--- config.mk ---
export PLATFORM = ihp-sg13g2
export DESIGN_NAME = cmp_sched_flat
export DESIGN_NICKNAME = d
export VERILOG_FILES = /design/src/rtl/cmp_sched_pkg.sv /design/src/rtl/cmp_sched_if.sv /design/src/rtl/cmp_sched_mag_cmp.sv /design/src/rtl/cmp_sched_rr_arbiter.sv /design/src/rtl/cmp_sched.sv /design/src/flat_wrapper.sv
export SDC_FILE = /design/constraint.sdc
export NUM_CORES = 1
export LEC_CHECK = 0
export BUFFER_PORTS_ARGS = -buffer_cell sg13g2_buf_2
export CAP_MARGIN = 20
export CELL_PAD_IN_SITES_DETAIL_PLACEMENT = 2
export CELL_PAD_IN_SITES_GLOBAL_PLACEMENT = 2
export CORE_MARGIN = 22
export CORE_UTILIZATION = 32
export DETAILED_ROUTE_END_ITERATION = 10
export HOLD_SLACK_MARGIN = 0.06
export PLACE_DENSITY_LB_ADDON = 0.25
export RECOVER_POWER = 50
export SYNTH_ARGS = -nofsm -noshare
export SYNTH_HDL_FRONTEND = slang
export SYNTH_SLANG_ARGS = --single-unit
--- constraint.sdc ---
create_clock -name clk -period 1.5 [get_ports clk]
set_input_delay 0.075 -clock clk [delete_from_list [all_inputs] [get_ports clk]]
set_output_delay 0.075 -clock clk [all_outputs]
set_load 0.005 [all_outputs]
--- src/rtl/cmp_sched_pkg.sv ---
// Shared types and defaults for the cmp_sched comparator scheduler.
package cmp_sched_pkg;

    localparam int unsigned DATA_W_DEF  = 16;
    localparam int unsigned NUM_REQ_DEF = 4;

    typedef enum logic {
        IDLE,
        CMP
    } cmp_state_t;

    typedef struct packed {
        logic gt;
        logic lt;
        logic eq;
    } cmp_res_t;

endpackage : cmp_sched_pkg

--- src/rtl/cmp_sched_if.sv ---
// Requester-side bus of cmp_sched: per-lane requests/operands in, grant/done/result out.
// Optional macro CMP_SCHED_COUNT_EN adds the cmp_count result-counter signal.
interface cmp_sched_if #(
    parameter int unsigned NUM_REQ = 4,
    parameter int unsigned DATA_W  = 16
);
    localparam int unsigned IDX_W = (NUM_REQ > 1) ? $clog2(NUM_REQ) : 1;

    logic [NUM_REQ-1:0]        req;
    logic [NUM_REQ*DATA_W-1:0] a_in;
    logic [NUM_REQ*DATA_W-1:0] b_in;
    logic [NUM_REQ-1:0]        grant;
    logic [NUM_REQ-1:0]        done;
    logic                      busy;
    logic                      gt;
    logic                      lt;
    logic                      eq;
    logic [IDX_W-1:0]          result_id;
`ifdef CMP_SCHED_COUNT_EN
    logic [15:0]               cmp_count;
`endif

    // Requester side
    modport master (
        output req, a_in, b_in,
        input  grant, done, busy, gt, lt, eq, result_id
`ifdef CMP_SCHED_COUNT_EN
        , input cmp_count
`endif
    );

    // Scheduler side
    modport slave (
        input  req, a_in, b_in,
        output grant, done, busy, gt, lt, eq, result_id
`ifdef CMP_SCHED_COUNT_EN
        , output cmp_count
`endif
    );

endinterface : cmp_sched_if

--- src/rtl/cmp_sched_mag_cmp.sv ---
// Shared unsigned magnitude comparator (combinational).
module mag_cmp
    import cmp_sched_pkg::*;
#(
    parameter int unsigned W = DATA_W_DEF
) (
    input  logic [W-1:0] a,
    input  logic [W-1:0] b,
    output cmp_res_t     res_c
);

    // Exactly one of gt/lt/eq is set for any operand pair
    always_comb begin
        res_c    = '0;
        res_c.gt = (a > b);
        res_c.lt = (a < b);
        res_c.eq = (a == b);
    end

endmodule : mag_cmp

--- src/rtl/cmp_sched_rr_arbiter.sv ---
// Combinational round-robin pick: first set req searching upward from rr_ptr+1, wrapping.
module rr_arbiter #(
    parameter int unsigned NUM_REQ = 4,
    localparam int unsigned IDX_W  = (NUM_REQ > 1) ? $clog2(NUM_REQ) : 1
) (
    input  logic [NUM_REQ-1:0] req,
    input  logic [IDX_W-1:0]   rr_ptr,
    output logic [NUM_REQ-1:0] grant_next_c,
    output logic [IDX_W-1:0]   idx_c,
    output logic               valid_c
);

    // Scan NUM_REQ positions starting just past the last winner
    always_comb begin
        logic        found;
        int unsigned cand;
        found        = 1'b0;
        cand         = 0;
        grant_next_c = '0;
        idx_c        = '0;
        for (int unsigned k = 0; k < NUM_REQ; k++) begin
            cand = (32'(rr_ptr) + k + 32'd1) % NUM_REQ;
            if (!found && req[cand]) begin
                found              = 1'b1;
                idx_c              = IDX_W'(cand);
                grant_next_c[cand] = 1'b1;
            end
        end
        valid_c = found;
    end

endmodule : rr_arbiter

--- src/rtl/cmp_sched.sv ---
// Round-robin scheduler sharing one magnitude comparator between NUM_REQ requesters.
// Optional macro CMP_SCHED_COUNT_EN adds a saturating count of completed compares.
module cmp_sched
    import cmp_sched_pkg::*;
#(
    parameter int unsigned NUM_REQ = NUM_REQ_DEF,
    parameter int unsigned DATA_W  = DATA_W_DEF
) (
    input  logic        clk,
    input  logic        n_rst,
    cmp_sched_if.slave  bus
);

    localparam int unsigned IDX_W = (NUM_REQ > 1) ? $clog2(NUM_REQ) : 1;

    cmp_state_t          state_q, state_d;
    logic [NUM_REQ-1:0]  grant_q, grant_d;
    logic [NUM_REQ-1:0]  done_q, done_d;
    logic                busy_q, busy_d;
    cmp_res_t            res_q, res_d;
    logic [IDX_W-1:0]    result_id_q, result_id_d;
    logic [IDX_W-1:0]    rr_ptr_q, rr_ptr_d;
    logic [IDX_W-1:0]    id_q, id_d;
    logic [DATA_W-1:0]   a_q, a_d;
    logic [DATA_W-1:0]   b_q, b_d;

    logic [NUM_REQ-1:0]  arb_grant_c;
    logic [IDX_W-1:0]    arb_idx_c;
    logic                arb_valid_c;
    cmp_res_t            cmp_res_c;

    rr_arbiter #(
        .NUM_REQ (NUM_REQ)
    ) u_arb (
        .req          (bus.req),
        .rr_ptr       (rr_ptr_q),
        .grant_next_c (arb_grant_c),
        .idx_c        (arb_idx_c),
        .valid_c      (arb_valid_c)
    );

    mag_cmp #(
        .W (DATA_W)
    ) u_cmp (
        .a     (a_q),
        .b     (b_q),
        .res_c (cmp_res_c)
    );

    // Next-state: IDLE grants and latches operands, CMP publishes the result
    always_comb begin
        state_d     = state_q;
        grant_d     = '0;
        done_d      = '0;
        busy_d      = 1'b0;
        res_d       = res_q;
        result_id_d = result_id_q;
        rr_ptr_d    = rr_ptr_q;
        id_d        = id_q;
        a_d         = a_q;
        b_d         = b_q;
        unique case (state_q)
            IDLE: begin
                if (arb_valid_c) begin
                    grant_d  = arb_grant_c;
                    a_d      = bus.a_in[32'(arb_idx_c) * DATA_W +: DATA_W];
                    b_d      = bus.b_in[32'(arb_idx_c) * DATA_W +: DATA_W];
                    id_d     = arb_idx_c;
                    rr_ptr_d = arb_idx_c;
                    busy_d   = 1'b1;
                    state_d  = CMP;
                end
            end
            CMP: begin
                res_d       = cmp_res_c;
                result_id_d = id_q;
                done_d      = NUM_REQ'(1) << id_q;
                state_d     = IDLE;
            end
            default: state_d = IDLE;
        endcase
    end

    // State and output registers, synchronous active-low reset
    always_ff @(posedge clk) begin
        if (!n_rst) begin
            state_q     <= IDLE;
            grant_q     <= '0;
            done_q      <= '0;
            busy_q      <= 1'b0;
            res_q       <= '0;
            result_id_q <= '0;
            rr_ptr_q    <= IDX_W'(NUM_REQ - 1);
            id_q        <= '0;
            a_q         <= '0;
            b_q         <= '0;
        end else begin
            state_q     <= state_d;
            grant_q     <= grant_d;
            done_q      <= done_d;
            busy_q      <= busy_d;
            res_q       <= res_d;
            result_id_q <= result_id_d;
            rr_ptr_q    <= rr_ptr_d;
            id_q        <= id_d;
            a_q         <= a_d;
            b_q         <= b_d;
        end
    end

    assign bus.grant     = grant_q;
    assign bus.done      = done_q;
    assign bus.busy      = busy_q;
    assign bus.gt        = res_q.gt;
    assign bus.lt        = res_q.lt;
    assign bus.eq        = res_q.eq;
    assign bus.result_id = result_id_q;

`ifdef CMP_SCHED_COUNT_EN
    logic [15:0] count_q, count_d;

    // Saturating count of edges where a done pulse is out
    always_comb begin
        count_d = count_q;
        if ((|done_q) && (count_q != 16'hFFFF)) begin
            count_d = count_q + 16'd1;
        end
    end

    // Counter register
    always_ff @(posedge clk) begin
        if (!n_rst) begin
            count_q <= '0;
        end else begin
            count_q <= count_d;
        end
    end

    assign bus.cmp_count = count_q;
`endif

endmodule : cmp_sched

--- src/flat_wrapper.sv ---
// flat-port wrapper written by rule: the top's interface ports become plain ports
module cmp_sched_flat import cmp_sched_pkg::*;
#(
    parameter int unsigned NUM_REQ = NUM_REQ_DEF,
    parameter int unsigned DATA_W  = DATA_W_DEF
)
  (clk, n_rst, bus_req, bus_a_in, bus_b_in, bus_grant, bus_done, bus_busy, bus_gt, bus_lt, bus_eq, bus_result_id);
  cmp_sched_if #(.NUM_REQ(NUM_REQ), .DATA_W(DATA_W)) bus_i ();
  input  logic clk;
  input  logic n_rst;
  input wire logic [$bits(bus_i.req)-1:0] bus_req;
  input wire logic [$bits(bus_i.a_in)-1:0] bus_a_in;
  input wire logic [$bits(bus_i.b_in)-1:0] bus_b_in;
  output wire logic [$bits(bus_i.grant)-1:0] bus_grant;
  output wire logic [$bits(bus_i.done)-1:0] bus_done;
  output wire logic [$bits(bus_i.busy)-1:0] bus_busy;
  output wire logic [$bits(bus_i.gt)-1:0] bus_gt;
  output wire logic [$bits(bus_i.lt)-1:0] bus_lt;
  output wire logic [$bits(bus_i.eq)-1:0] bus_eq;
  output wire logic [$bits(bus_i.result_id)-1:0] bus_result_id;
  assign bus_i.req = bus_req;
  assign bus_i.a_in = bus_a_in;
  assign bus_i.b_in = bus_b_in;
  assign bus_grant = bus_i.grant;
  assign bus_done = bus_i.done;
  assign bus_busy = bus_i.busy;
  assign bus_gt = bus_i.gt;
  assign bus_lt = bus_i.lt;
  assign bus_eq = bus_i.eq;
  assign bus_result_id = bus_i.result_id;
  cmp_sched #(.NUM_REQ(NUM_REQ), .DATA_W(DATA_W)) u_core (.clk(clk), .n_rst(n_rst), .bus(bus_i));
endmodule
## Word-level counts from Yosys, hierarchy flattened

Index checks and enable logic that the tools add are counted.

- Add/subtract/negate cells: 6
- $lt $le $gt $ge: 10
- Eq/ne operators: 1
- Shifts and indexed selects: 3
- Multiplexer cells: 30
- Bitwise gates (word level): 6
- Reductions and logical operators: 14

Operators with widths:

| cell | count |
|---|---|
| $shiftx 64x7->16 | 2 |
| $eq 16x16->1 | 1 |
| $gt 16x16->1 | 1 |
| $lt 16x16->1 | 1 |
| $mux 4 | 4 |
| $mux 1 | 13 |
| $lt 2x3->1 const B | 4 |
| $or 4x4->4 | 3 |
| $add 2x1->2 const B | 4 |
| $bmux 1 s2 | 4 |
| $demux 1 s2 | 4 |
| $ge 2x1->1 const B | 4 |
| $mux 2 | 4 |
| $logic_and 1x1->1 | 7 |
| $add 2x2->2 const B | 2 |
| $reduce_and 2->1 | 2 |
| $shl 1x2->4 const A | 1 |
| $logic_not 1->1 | 3 |
| $not 1->1 | 3 |
| $reduce_or 3->1 | 1 |
| $pmux 1 s2 | 1 |
| $reduce_or 2->1 | 1 |

- Bits in registers: 51

## Depth between registers and ports, before layout

Gate-level depths: netlist of run 1.

- Depth after elaboration: 15
- Depth in mapped cells: 8
- Depth with buffers taken out: 6

## Cells and area by module

Synthesis of run 1 repeated with hierarchy kept, for this count alone.

- Cells, all modules: 418
- Area, all modules: 6687.9 sq um

By module, submodules not included:

| module | instances | cells each | area an instance (sq um) |
|---|---|---|---|
| cmp_sched | 1 | 319 | 5713.5 |
| mag_cmp | 1 | 69 | 691.3 |
| rr_arbiter | 1 | 30 | 283.0 |

## Worst setup path before layout of run 1

No wires, ideal clock.

- Kind: flip-flop to flip-flop
- From: reg u_core.rr_ptr_q[0]
- To: reg u_core.a_q[10]
- Library setup time: 0.118 ns
- Data arrival time: 1.000 ns
- Data required time: 1.382 ns
- Path slack: 0.382 ns
- Stages on the path, launching flop included: 9
- Path buffers: 2
- Clock period less this slack: 1.118 ns
- Cell sequence: dfrbpq_1 nand2b_2 a21oi_2 or3_1 buf_8 buf_16 mux4_1 a22oi_1 inv_1

- Longest elaborated chain between the ends: 14
- Elaborated cells on any way between the ends: 30
- Classes of those cells: add/sub: 6; shift: 1; mux: 16; reduce/logical: 7

Ends and longest elaborated chain:

| element | line | source |
|---|---|---|
| from (decl) | cmp_sched.sv:22 | `logic [IDX_W-1:0] rr_ptr_q, rr_ptr_d;` |
| from (signal assigned) | cmp_sched.sv:93 | `rr_ptr_q <= IDX_W'(NUM_REQ - 1);` |
| from (signal assigned) | cmp_sched.sv:104 | `rr_ptr_q <= rr_ptr_d;` |
| branches (longest 14 deep; another with $add 2x1->2) | - |  |
| to (signal assigned) | cmp_sched.sv:95 | `a_q <= '0;` |
| to (signal assigned) | cmp_sched.sv:106 | `a_q <= a_d;` |
| to (decl) | cmp_sched.sv:24 | `logic [DATA_W-1:0] a_q, a_d;` |

Several ways; the timed one is not identified. The select of a mux whose other input is x is not followed.
A chain may end at the register's enable or synchronous reset.

## Final worst setup path of run 1

- From: in bus_req[0]
- To: reg u_core.a_q[13]

- Longest elaborated chain between the ends: 13
- Elaborated cells on any way between the ends: 24
- Classes of those cells: shift: 1; mux: 16; reduce/logical: 7

Ends and longest elaborated chain:

| element | line | source |
|---|---|---|
| from (decl) | flat_wrapper.sv:11 | `input wire logic [$bits(bus_i.req)-1:0] bus_req;` |
| $bmux 1 s2 | cmp_sched_rr_arbiter.sv:23 | `if (!found && req[cand]) begin` |
| $mux 1 (not written as such) | cmp_sched_rr_arbiter.sv:23 |  |
| $mux 1 | cmp_sched_rr_arbiter.sv:23 |  |
| $logic_not 1->1 | cmp_sched_rr_arbiter.sv:23 |  |
| $logic_and 1x1->1 | cmp_sched_rr_arbiter.sv:23 |  |
| $mux 1 | cmp_sched_rr_arbiter.sv:23 |  |
| $logic_not 1->1 | cmp_sched_rr_arbiter.sv:23 |  |
| $logic_and 1x1->1 | cmp_sched_rr_arbiter.sv:23 |  |
| $mux 1 | cmp_sched_rr_arbiter.sv:23 |  |
| $logic_not 1->1 | cmp_sched_rr_arbiter.sv:23 |  |
| $logic_and 1x1->1 | cmp_sched_rr_arbiter.sv:23 |  |
| $mux 2 / $mux 1 (equally long branches) | cmp_sched_rr_arbiter.sv:23 |  |
| $shiftx 64x7->16 / $reduce_and 2->1 (equally long branches) | - |  |

Several ways; a longest one is shown, not always the timed one. The select of a mux whose other input is x is not followed.

==> impl_metrics.csv, run 1 <==
group,metric,value,unit
floorplan,nWellTaps,0,
setup_path,required,1.62,ns
setup_path,crit_arrival,1.59,ns
floorplan,die_w,179,um
cells_and_area,fin_area,7690,um^2
floorplan,die_h,179,um
floorplan,core,17800,um^2
cells_and_area,final_cell_mix,"141 x buf_2, 50 x dfrbpq_1, 50 x tiehi, 46 x inv_1",
timing,setup_viol_count_final,0,
floorplan,pin_count,148,
yosys,syn_inst,295,
yosys,yosysTopAreaCell,"dfrbpq_1",
placement,dpl_cell_area,7460,um^2
yosys,yosysUniqueCellTypes,33,
clock_network,cts_made_buffers,9,
timing,min_period,1.47,ns
placement,portBuffers,147,
setup_path,end_kind,"register",
clock_network,clk_latency,0.24,ns
clock_network,cts_tree,"done",
yosys,yosys_most_used_dff,"dfrbpq_1",
timing,drv_fanout,0,
setup_path,worstPathMaxFanout,8,
setup_path,crit_buf_inv,5,
yosys,synth.area.top_cells,"dfrbpq_1 42%, mux4_1 21%, a22oi_1 6.0%",
floorplan,die_area,32000,um^2
routing,via_per_inst,5.38,
timing,clock_skew,0.00924,ns
setup_path,cp_slowest_cell,"dlygate4sd3_1",
routing,ant_nets,0,
clock_network,clk_pin_slew,0.05,ns
timing,final.period_utilization,0.977,
power_and_ir_drop,p_total,3.52,mW
job,cap_violations,0,
floorplan,row_count,35,
routing,wl,16400,um
clock_network,clock_sinks,50,
yosys,netlist_area,5820,um^2
placement,routabilityCongestion,0.581,
floorplan,start_util,0.327,
grt,grt_pass1_vias,3294,
timing,fmax,0.682,GHz
setup_path,crit_path_max_incr_delay,0.37,ns
placement,hpwl,13700,um
setup_path,crit_family,"buffers and inverters",
cells_and_area,n_antenna_cell,0,
outcome,status,"complete, no violations",
grt,grt_max_degree,9,
routing,wire_per_inst,31.4,um
timing,worst_slack,0.0345,ns
clock_network,root_buffer,"buf_4",
grt,overflow,0,
cells_and_area,postLayoutCoreUtil,0.432,
routing,first_iter_violations,101,
setup_path,crit_type,"primary input to register",
power_and_ir_drop,powerDensity,457,nW/um^2
clock_network,clock_path_buffers,2,
cells_and_area,mostFrequentLayoutCell,"buf_2",
timing,maxSlewHeadroom,0.882,
routing,via_count,2803,
timing,maxSlewViolCount,0,
grt,grt_pass1_wl,24600,um
timing,rsz0062_at_grt,"true",
yosys,yosysWarnings,1,
power_and_ir_drop,leakage,657,nW
yosys,syn_avg_cell_area,19.7,um^2
clock_network,htree_num_levels,3,
grt,grt_util_all_layers,0.0705,
yosys,ys_seq_elements,50,
grt,antenna_found_initial,0,
yosys,synth.top_cell.area_share,0.421,
cells_and_area,drive_above_1_share,0.315,
power_and_ir_drop,ir_drop,7390,uV
setup_path,path_cells,"dlygate4sd3_1, buf_2, nand2b_1, a21oi_2, or3_1, buf_8, buf_4, mux4_1, a22oi_1, inv_1",
cells_and_area,layout.nets,651,
routing,dr.pass1.iters,4,
setup_path,critPathLaunchType,"primary input",
timing,worst_pin_slew,0.297,ns
cells_and_area,syn_to_final_growth,32.1,%
timing,timing.hold.ws,0.173,ns
timing,finalHoldViolCount,0,
worst_hold_path,holdCritPathClass,"primary input to register",
yosys,seq_area_frac_synth,0.421,
placement,pre_cts_slack,0.0833,ns
routing,drc,0,
-- cells in the mapped netlist (4+ instances only) --
master and number:
o21ai_1 11, nand2b_1 23, buf_1 4, nand2_1 6, buf_2 6, mux4_1 32, nor2_1 11, xnor2_1 4
and2_1 4, nor4_1 4, inv_1 40, a221oi_1 4, xor2_1 10, a22oi_1 32, buf_8 4, nor2b_1 7
nor3_1 4, a21o_1 4, a21oi_1 11, dfrbpq_1 50
-- worst min-delay path: cells and delay by family --
kind | cells | cell delay [ns]
AOI/OAI and AO/OA | 1 | 0.06
buffers and inverters | 1 | 0.11
and+or+nand+nor | 2 | 0.12
-- report_power, final --
part,internal (mW),switching (mW)
Combinational,0.546,0.368
Sequential,1.97,0.0860
Clock,0.234,0.310
Total,2.75,0.763
-- registers in the layout (all words and copies together), names as in the netlist --
register,count
u_core.bus.done,4
u_core.bus.gt,1
u_core.a_q,16
u_core.rr_ptr_q,2
u_core.b_q,16
u_core.bus.lt,1
u_core.bus.result_id,2
u_core.id_q,2
u_core.bus.grant,4
u_core.state_q,1
u_core.bus.eq,1
-- through the flow --
stage | setup TNS [ns] | instances
final | 0 | 521
after global routing | -0.0771 | 521
after CTS | 0 | 520
after detailed placement | 0 | 500
after global placement | 0 | 500
after floorplan | 0 | 344
-- per-layer routing --
metal   up-vias  part of all wire  track usage  routed length, um
Metal4        0            0.0059            0                 97
Metal5        -                 0            0                  0
Metal3       17              0.43        0.107               7080
Metal1     1542                 -            -                  -
Metal2     1244              0.56        0.184               9180
-- final cells by class --
| cell class | instances | area (um^2) |
|---|---|---|
| flip-flops and latches | 50 | 2450 |
| repair buffers | 179 | 1660 |
| fillers | 1187 | 10100 |
| clock inverters | 6 | 32.7 |
| inverters | 41 | 225 |
| tie cells | 50 | 363 |
| clock buffers | 9 | 131 |
| multi-input cells | 186 | 2830 |
-- path summary, 6_finish.rpt --
| path | cells after the start | from | to | slack, ns |
|---|---|---|---|---|
| worst min-delay path | 4 | bus_req[1] | u_core.bus.grant[2]$_SDFF_PP0_ | 0.17 |
| worst max-delay path | 10 | bus_req[0] | u_core.a_q[13]$_SDFFE_PN0P_ | 0.03 |
| worst min register to register | 2 | u_core.bus.result_id[0]$_SDFFE_PN0P_ | u_core.bus.result_id[0]$_SDFFE_PN0P_ | 0.31 |
| worst max register to register | 8 | u_core.rr_ptr_q[0]$_SDFFE_PN1P_ | u_core.a_q[13]$_SDFFE_PN0P_ | 0.09 |
-- logic make-up after synthesis --
family,after synthesis,synth area share
other cells,1,0.00125
flops,50,0.421
simple gates,74,0.118
xor+xnor,14,0.0349
buf+inv,58,0.0926
mux,33,0.213
compound gates,65,0.120
-- what timing repair did --
action,4_1_cts,5_1_grt
endpoints found under the setup margin,0,28
hold buffers,5,0
setup buffers,0,1
endpoints found under the hold margin,5,0
resized for setup,0,2
(Power assumes the default switching activity.)
==> inputs of run 2 (changes only) <==
--- a/config.mk
+++ b/config.mk
@@ -10,7 +10,7 @@
 export CELL_PAD_IN_SITES_DETAIL_PLACEMENT = 2
 export CELL_PAD_IN_SITES_GLOBAL_PLACEMENT = 2
 export CORE_MARGIN = 22
-export CORE_UTILIZATION = 32
+export CORE_UTILIZATION = 30
 export DETAILED_ROUTE_END_ITERATION = 10
 export HOLD_SLACK_MARGIN = 0.06
 export PLACE_DENSITY_LB_ADDON = 0.25
==> impl_metrics.csv, run 2 (synthesis gave the netlist of run 1 again) <==
group,metric,value,unit
timing,finalHoldViolCount,0,
grt,metal3_usage,0.106,
worst_hold_path,holdCritPathClass,"primary input to register",
floorplan,die_h,183,um
routing,wire_per_inst,30.6,um
worst_hold_path,min_to,"u_core.bus.grant[0]$_SDFF_PP0_",
grt,overflow,0,
placement,routabilityCongestion,0.574,
timing,clock_skew,0.00193,ns
routing,ant_nets,0,
timing,min_period,1.38,ns
clock_network,cts_resized,0,
floorplan,die_area,33600,um^2
setup_path,crit_path_max_incr_delay,0.28,ns
timing,worst_pin_slew,0.272,ns
setup_path,crit_arrival,1.44,ns
outcome,status,"complete, no violations",
power_and_ir_drop,ir_drop,3800,uV
power_and_ir_drop,p_total,3.77,mW
setup_path,ff2ff_path_depth,8,
clock_network,cts_made_buffers,9,
job,cap_violations,0,
timing,fin_tns_setup,0,ns
power_and_ir_drop,powerDensity,489,nW/um^2
placement,portBuffers,147,
timing,drv_fanout,0,
grt,grtUsagemetal2,0.154,
grt,grt_pass1_vias,3275,
clock_network,clk_latency,0.17,ns
clock_network,root_buffer,"buf_8",
power_and_ir_drop,leakage,724,nW
worst_hold_path,hp-start,"bus_req[0]",
routing,drc,0,
grt,grt_pass1_wl,23800,um
power_and_ir_drop,p_seq_frac,0.548,
setup_path,crit_type,"register to register",
timing,fmax,0.722,GHz
cells_and_area,layout.nets,653,
clock_network,cts_tree,"done",
grt,busiest_layer,"Metal2",
power_and_ir_drop,p_int,2.97,mW
routing,dr.pass1.iters,4,
setup_path,critPathLaunchType,"register",
setup_path,timing.rr.end,"u_core.b_q[8]$_SDFFE_PN0P_",
timing,maxSlewViolCount,0,
timing,maxSlewHeadroom,0.892,
grt,grt_util_all_layers,0.0637,
routing,via_count,2761,
floorplan,pin_count,148,
routing,via_per_inst,5.28,
grt,antenna_found_initial,0,
cells_and_area,mostFrequentLayoutCell,"buf_2",
floorplan,start_util,0.307,
cells_and_area,reg.largest.list,"u_core.a_q: 16 flops, u_core.b_q: 16 flops",
power_and_ir_drop,net-switching-power,795,uW
cells_and_area,final_cell_mix,"136 x buf_2, 50 x dfrbpq_1, 50 x tiehi, 46 x inv_1, 41 x buf_1",
clock_network,clock_sinks,50,
floorplan,row_count,36,
clock_network,ctsHoldBuffers,0,
routing,first_iter_violations,55,
clock_network,post-cts-setup-buffers,0,
setup_path,cp_slowest_cell,"mux4_1",
setup_path,required,1.56,ns
floorplan,core,18900,um^2
cells_and_area,drive_above_1_share,0.296,
setup_path,end_kind,"register",
clock_network,clk_pin_slew,0.03,ns
setup_path,path_cells,"inv_2, a21oi_1, or3_1, buf_8, buf_1, mux4_1, a22oi_1, inv_1",
power_and_ir_drop,swShare,0.211,
cells_and_area,n_antenna_cell,0,
timing,setup_viol_count_final,0,
worst_hold_path,hold_depth,3,
clock_network,clock_path_buffers,2,
grt,grt_use_metal4,0,
placement,hpwl,13800,um
setup_path,worstPathMaxFanout,8,
setup_path,reg2reg_slack,0.12,ns
floorplan,nWellTaps,0,
setup_path,r2r_start,"u_core.rr_ptr_q[1]$_SDFFE_PN1P_",
clock_network,htree_num_levels,3,
floorplan,die_w,183,um
power_and_ir_drop,pwr-share-comb,0.241,
timing,rsz0062_at_grt,"false",
timing,final.period_utilization,0.923,
grt,grt_max_degree,9,
routing,wl,16000,um
power_and_ir_drop,p_clk_frac,0.211,
cells_and_area,syn_to_final_growth,32.3,%
## run 2: cell types whose count changed in the layout (fill, tap and decap cells not counted), sizes merged
cell,change
buf,+7
dlygate4sd3,-5
## run 2: worst max-delay path by stage
stage | from | end | slack (ns) | depth (start not counted)
after floorplan | u_core.rr_ptr_q[0]$_SDFFE_PN1P_ | u_core.a_q[10]$_SDFFE_PN0P_ | 0.38 | 8
after global placement | bus_req[1] | u_core.a_q[8]$_SDFFE_PN0P_ | 0.17 | 9
after detailed placement | u_core.rr_ptr_q[1]$_SDFFE_PN1P_ | u_core.a_q[13]$_SDFFE_PN0P_ | 0.12 | 8
after CTS | u_core.rr_ptr_q[1]$_SDFFE_PN1P_ | u_core.a_q[13]$_SDFFE_PN0P_ | 0.1 | 8
after global routing | u_core.rr_ptr_q[1]$_SDFFE_PN1P_ | u_core.a_q[8]$_SDFFE_PN0P_ | 0.03 | 8
final | u_core.rr_ptr_q[1]$_SDFFE_PN1P_ | u_core.b_q[8]$_SDFFE_PN0P_ | 0.12 | 8
## run 2: final cells by class
type	count	area, um^2
repair buffers	181	1610
flip-flops and latches	50	2450
fillers	1298	11200
clock inverters	6	32.7
clock buffers	9	212
tie cells	50	363
inverters	41	225
multi-input cells	186	2820
## run 2: power groups by stage
stage	registers, mW	clock network [mW]	logic [mW]
after floorplan	2.06	0	0.688
after global placement	2.08	0	0.905
after detailed placement	2.09	0	0.922
after CTS	2.07	0.826	0.927
after global routing	2.08	0.873	0.997
final	2.07	0.796	0.908
## run 2: through the flow
stage                     worst slack, ns  instance area, um^2  hold WS, ns  std cells   util
after floorplan                     0.382                 6180        0.164        344      -
after global placement              0.174                 7490        0.289        507  0.395
after detailed placement            0.122                 7490        0.287        507  0.395
after CTS                          0.0989                 7730       0.0926        522  0.408
after global routing               0.0296                 7710       0.0955        523  0.407
final                               0.115                 7710        0.107        523  0.407
## run 2: metal layers
metal / up-vias / part of all wire / routed length, um
Metal2: 1213 / 0.55 / 8760
Metal3: 2 / 0.45 / 7200
Metal4: 0 / 0.0014 / 23
Metal5: - / 0 / 0
Metal1: 1546 / - / -
## run 2: worst max-delay path: cells and delay by family, from the launching register on
family | cells | cell delay [ns]
buffers and inverters | 4 | 0.43
multiplexers | 1 | 0.28
flip-flops | 1 | 0.26
AO/OA/AOI/OAI | 2 | 0.17
AND/OR/NAND/NOR | 1 | 0.12
==> inputs of run 3 (changes only) <==
--- a/config.mk
+++ b/config.mk
@@ -6,7 +6,6 @@
 export NUM_CORES = 1
 export LEC_CHECK = 0
 export BUFFER_PORTS_ARGS = -buffer_cell sg13g2_buf_2
-export CAP_MARGIN = 20
 export CELL_PAD_IN_SITES_DETAIL_PLACEMENT = 2
 export CELL_PAD_IN_SITES_GLOBAL_PLACEMENT = 2
 export CORE_MARGIN = 22
==> constraint.sdc (replaced) <==
create_clock -name clk -period 1.3 [get_ports clk]
set_input_delay 0.065 -clock clk [delete_from_list [all_inputs] [get_ports clk]]
set_output_delay 0.065 -clock clk [all_outputs]
set_load 0.005 [all_outputs]
==> impl_metrics.csv, run 3 (synthesis gave the netlist of run 1 again) <==
group,metric,value,unit
placement,hpwl,13900,um
setup_path,reg2reg_slack,0.02,ns
routing,wl,16800,um
power_and_ir_drop,powerDensity,561,nW/um^2
setup_path,end_kind,"register",
cells_and_area,fin_cells,531,
clock_network,clock_sinks,50,
cells_and_area,fin_area,7970,um^2
floorplan,die_h,183,um
floorplan,nWellTaps,0,
clock_network,root_buffer,"buf_8",
cells_and_area,n_antenna_cell,0,
routing,dr.pass1.iters,4,
clock_network,cts_tree,"done",
worst_hold_path,hold_depth,3,
timing,clock_skew,0.00347,ns
placement,routabilityCongestion,0.583,
placement,dp.cells,504,
setup_path,crit_start,"u_core.rr_ptr_q[1]$_SDFFE_PN1P_",
outcome,status,"complete, no violations",
timing,min_period,1.28,ns
routing,ant_nets,0,
setup_path,ff2ff_path_depth,9,
timing,setup_viol_count_final,0,
setup_path,required,1.36,ns
cells_and_area,drive_above_1_share,0.333,
job,cap_violations,0,
timing,finalHoldViolCount,0,
clock_network,ctsHoldBuffers,0,
floorplan,core,18900,um^2
cells_and_area,mostFrequentLayoutCell,"buf_2",
setup_path,r2r_start,"u_core.rr_ptr_q[1]$_SDFFE_PN1P_",
setup_path,critPathLaunchType,"register",
clock_network,clk_pin_slew,0.03,ns
routing,via_per_inst,5.44,
floorplan,start_util,0.307,
timing,drv_fanout,0,
clock_network,cts_made_buffers,9,
grt,grt_pass1_wl,24600,um
routing,drc,0,
clock_network,htree_num_levels,3,
cells_and_area,final_cell_mix,"143 x buf_2, 50 x tiehi, 49 x dfrbpq_1, 46 x inv_1",
setup_path,crit_type,"register to register",
timing,timing.hold.ws,0.0899,ns
placement,dpl_cell_area,7580,um^2
timing,final.period_utilization,0.988,
setup_path,crit_arrival,1.34,ns
worst_hold_path,hp-start,"bus_req[2]",
grt,grt_max_degree,9,
timing,maxSlewViolCount,0,
cells_and_area,n_fill_cell,1284,
clock_network,clk_latency,0.18,ns
timing,worst_pin_slew,0.234,ns
power_and_ir_drop,ir_drop,9340,uV
cells_and_area,layout.nets,661,
clock_network,clock_path_buffers,2,
grt,overflow,0,
grt,antenna_found_initial,0,
floorplan,pin_count,148,
grt,grt_pass1_vias,3316,
routing,first_iter_violations,91,
cells_and_area,syn_to_final_growth,36.9,%
worst_hold_path,min_to,"u_core.bus.grant[2]$_SDFF_PP0_",
cells_and_area,reg.largest.list,"u_core.a_q: 16 flops, u_core.b_q: 16 flops",
power_and_ir_drop,leakage,716,nW
setup_path,worstPathMaxFanout,7,
cells_and_area,postLayoutCoreUtil,0.421,
floorplan,die_w,183,um
timing,maxSlewHeadroom,0.907,
timing,fmax,0.778,GHz
setup_path,timing.rr.end,"u_core.b_q[15]$_SDFFE_PN0P_",
floorplan,row_count,36,
grt,grt_util_all_layers,0.0660,
routing,wire_per_inst,31.7,um
placement,portBuffers,147,
worst_hold_path,holdCritPathClass,"primary input to register",
floorplan,die_area,33600,um^2
routing,via_count,2887,
run 3: cell count changes in the layout (fill, tap and decap cells not counted), sizes merged:
cell,change
buf,+8
run 3: per-layer routing:
metal | GRT usage | vias to the layer above | wire (um)
Metal5 | 0 | - | 0
Metal4 | 0 | 0 | 76
Metal3 | 0.105 | 12 | 7390
Metal2 | 0.166 | 1307 | 9350
Metal1 | - | 1568 | -
run 3: layout make-up:
type,count,area [um^2],area share
sequential,50,2450,0.307
inverter,41,225,0.0282
timing repair buffer,189,1850,0.231
clock inverter,6,32.7,0.00410
clock buffer,9,212,0.0266
tie,50,363,0.0455
multi-input combinational,186,2840,0.357
run 3: where the power goes:
part | switching, mW | total [mW] | internal, mW
clock network | 0.404 | 0.929 | 0.524
registers | 0.0974 | 2.39 | 2.29
logic | 0.459 | 1.16 | 0.701
total | 0.961 | 4.47 | 3.51
run 3: critical path, cell delays in order, from the launching register on:
cell and delay [ns]:
dfrbpq_1 0.18, inv_2 0.07, nor2_1 0.07, a221oi_1 0.19
buf_2 0.14, buf_8 0.09, buf_2 0.09, mux4_1 0.15
a22oi_1 0.12, inv_1 0.05
run 3: how the worst max path moves through the flow:
stage | to | cells after the start
after floorplan | u_core.a_q[10]$_SDFFE_PN0P_ | 8
after global placement | u_core.a_q[13]$_SDFFE_PN0P_ | 7
after global routing | u_core.b_q[15]$_SDFFE_PN0P_ | 9
after CTS | u_core.a_q[13]$_SDFFE_PN0P_ | 7
after detailed placement | u_core.a_q[13]$_SDFFE_PN0P_ | 7
final | u_core.b_q[15]$_SDFFE_PN0P_ | 9
run 3: per-stage QoR:
stage | TNS [ns] | total power, mW | setup WS [ns]
after global placement | 0 | 3.48 | 0.0252
after global routing | -0.569 | 4.68 | -0.0732
after floorplan | 0 | 3.17 | 0.182
after detailed placement | -0.0514 | 3.51 | -0.0252
final | 0 | 4.47 | 0.0153
after CTS | -0.0275 | 4.48 | -0.0112
run 3: what timing repair did:
action,CTS,global route
endpoints found under the setup margin,20,34
pin swaps,2,5
resized for setup,4,5
setup buffers,4,8
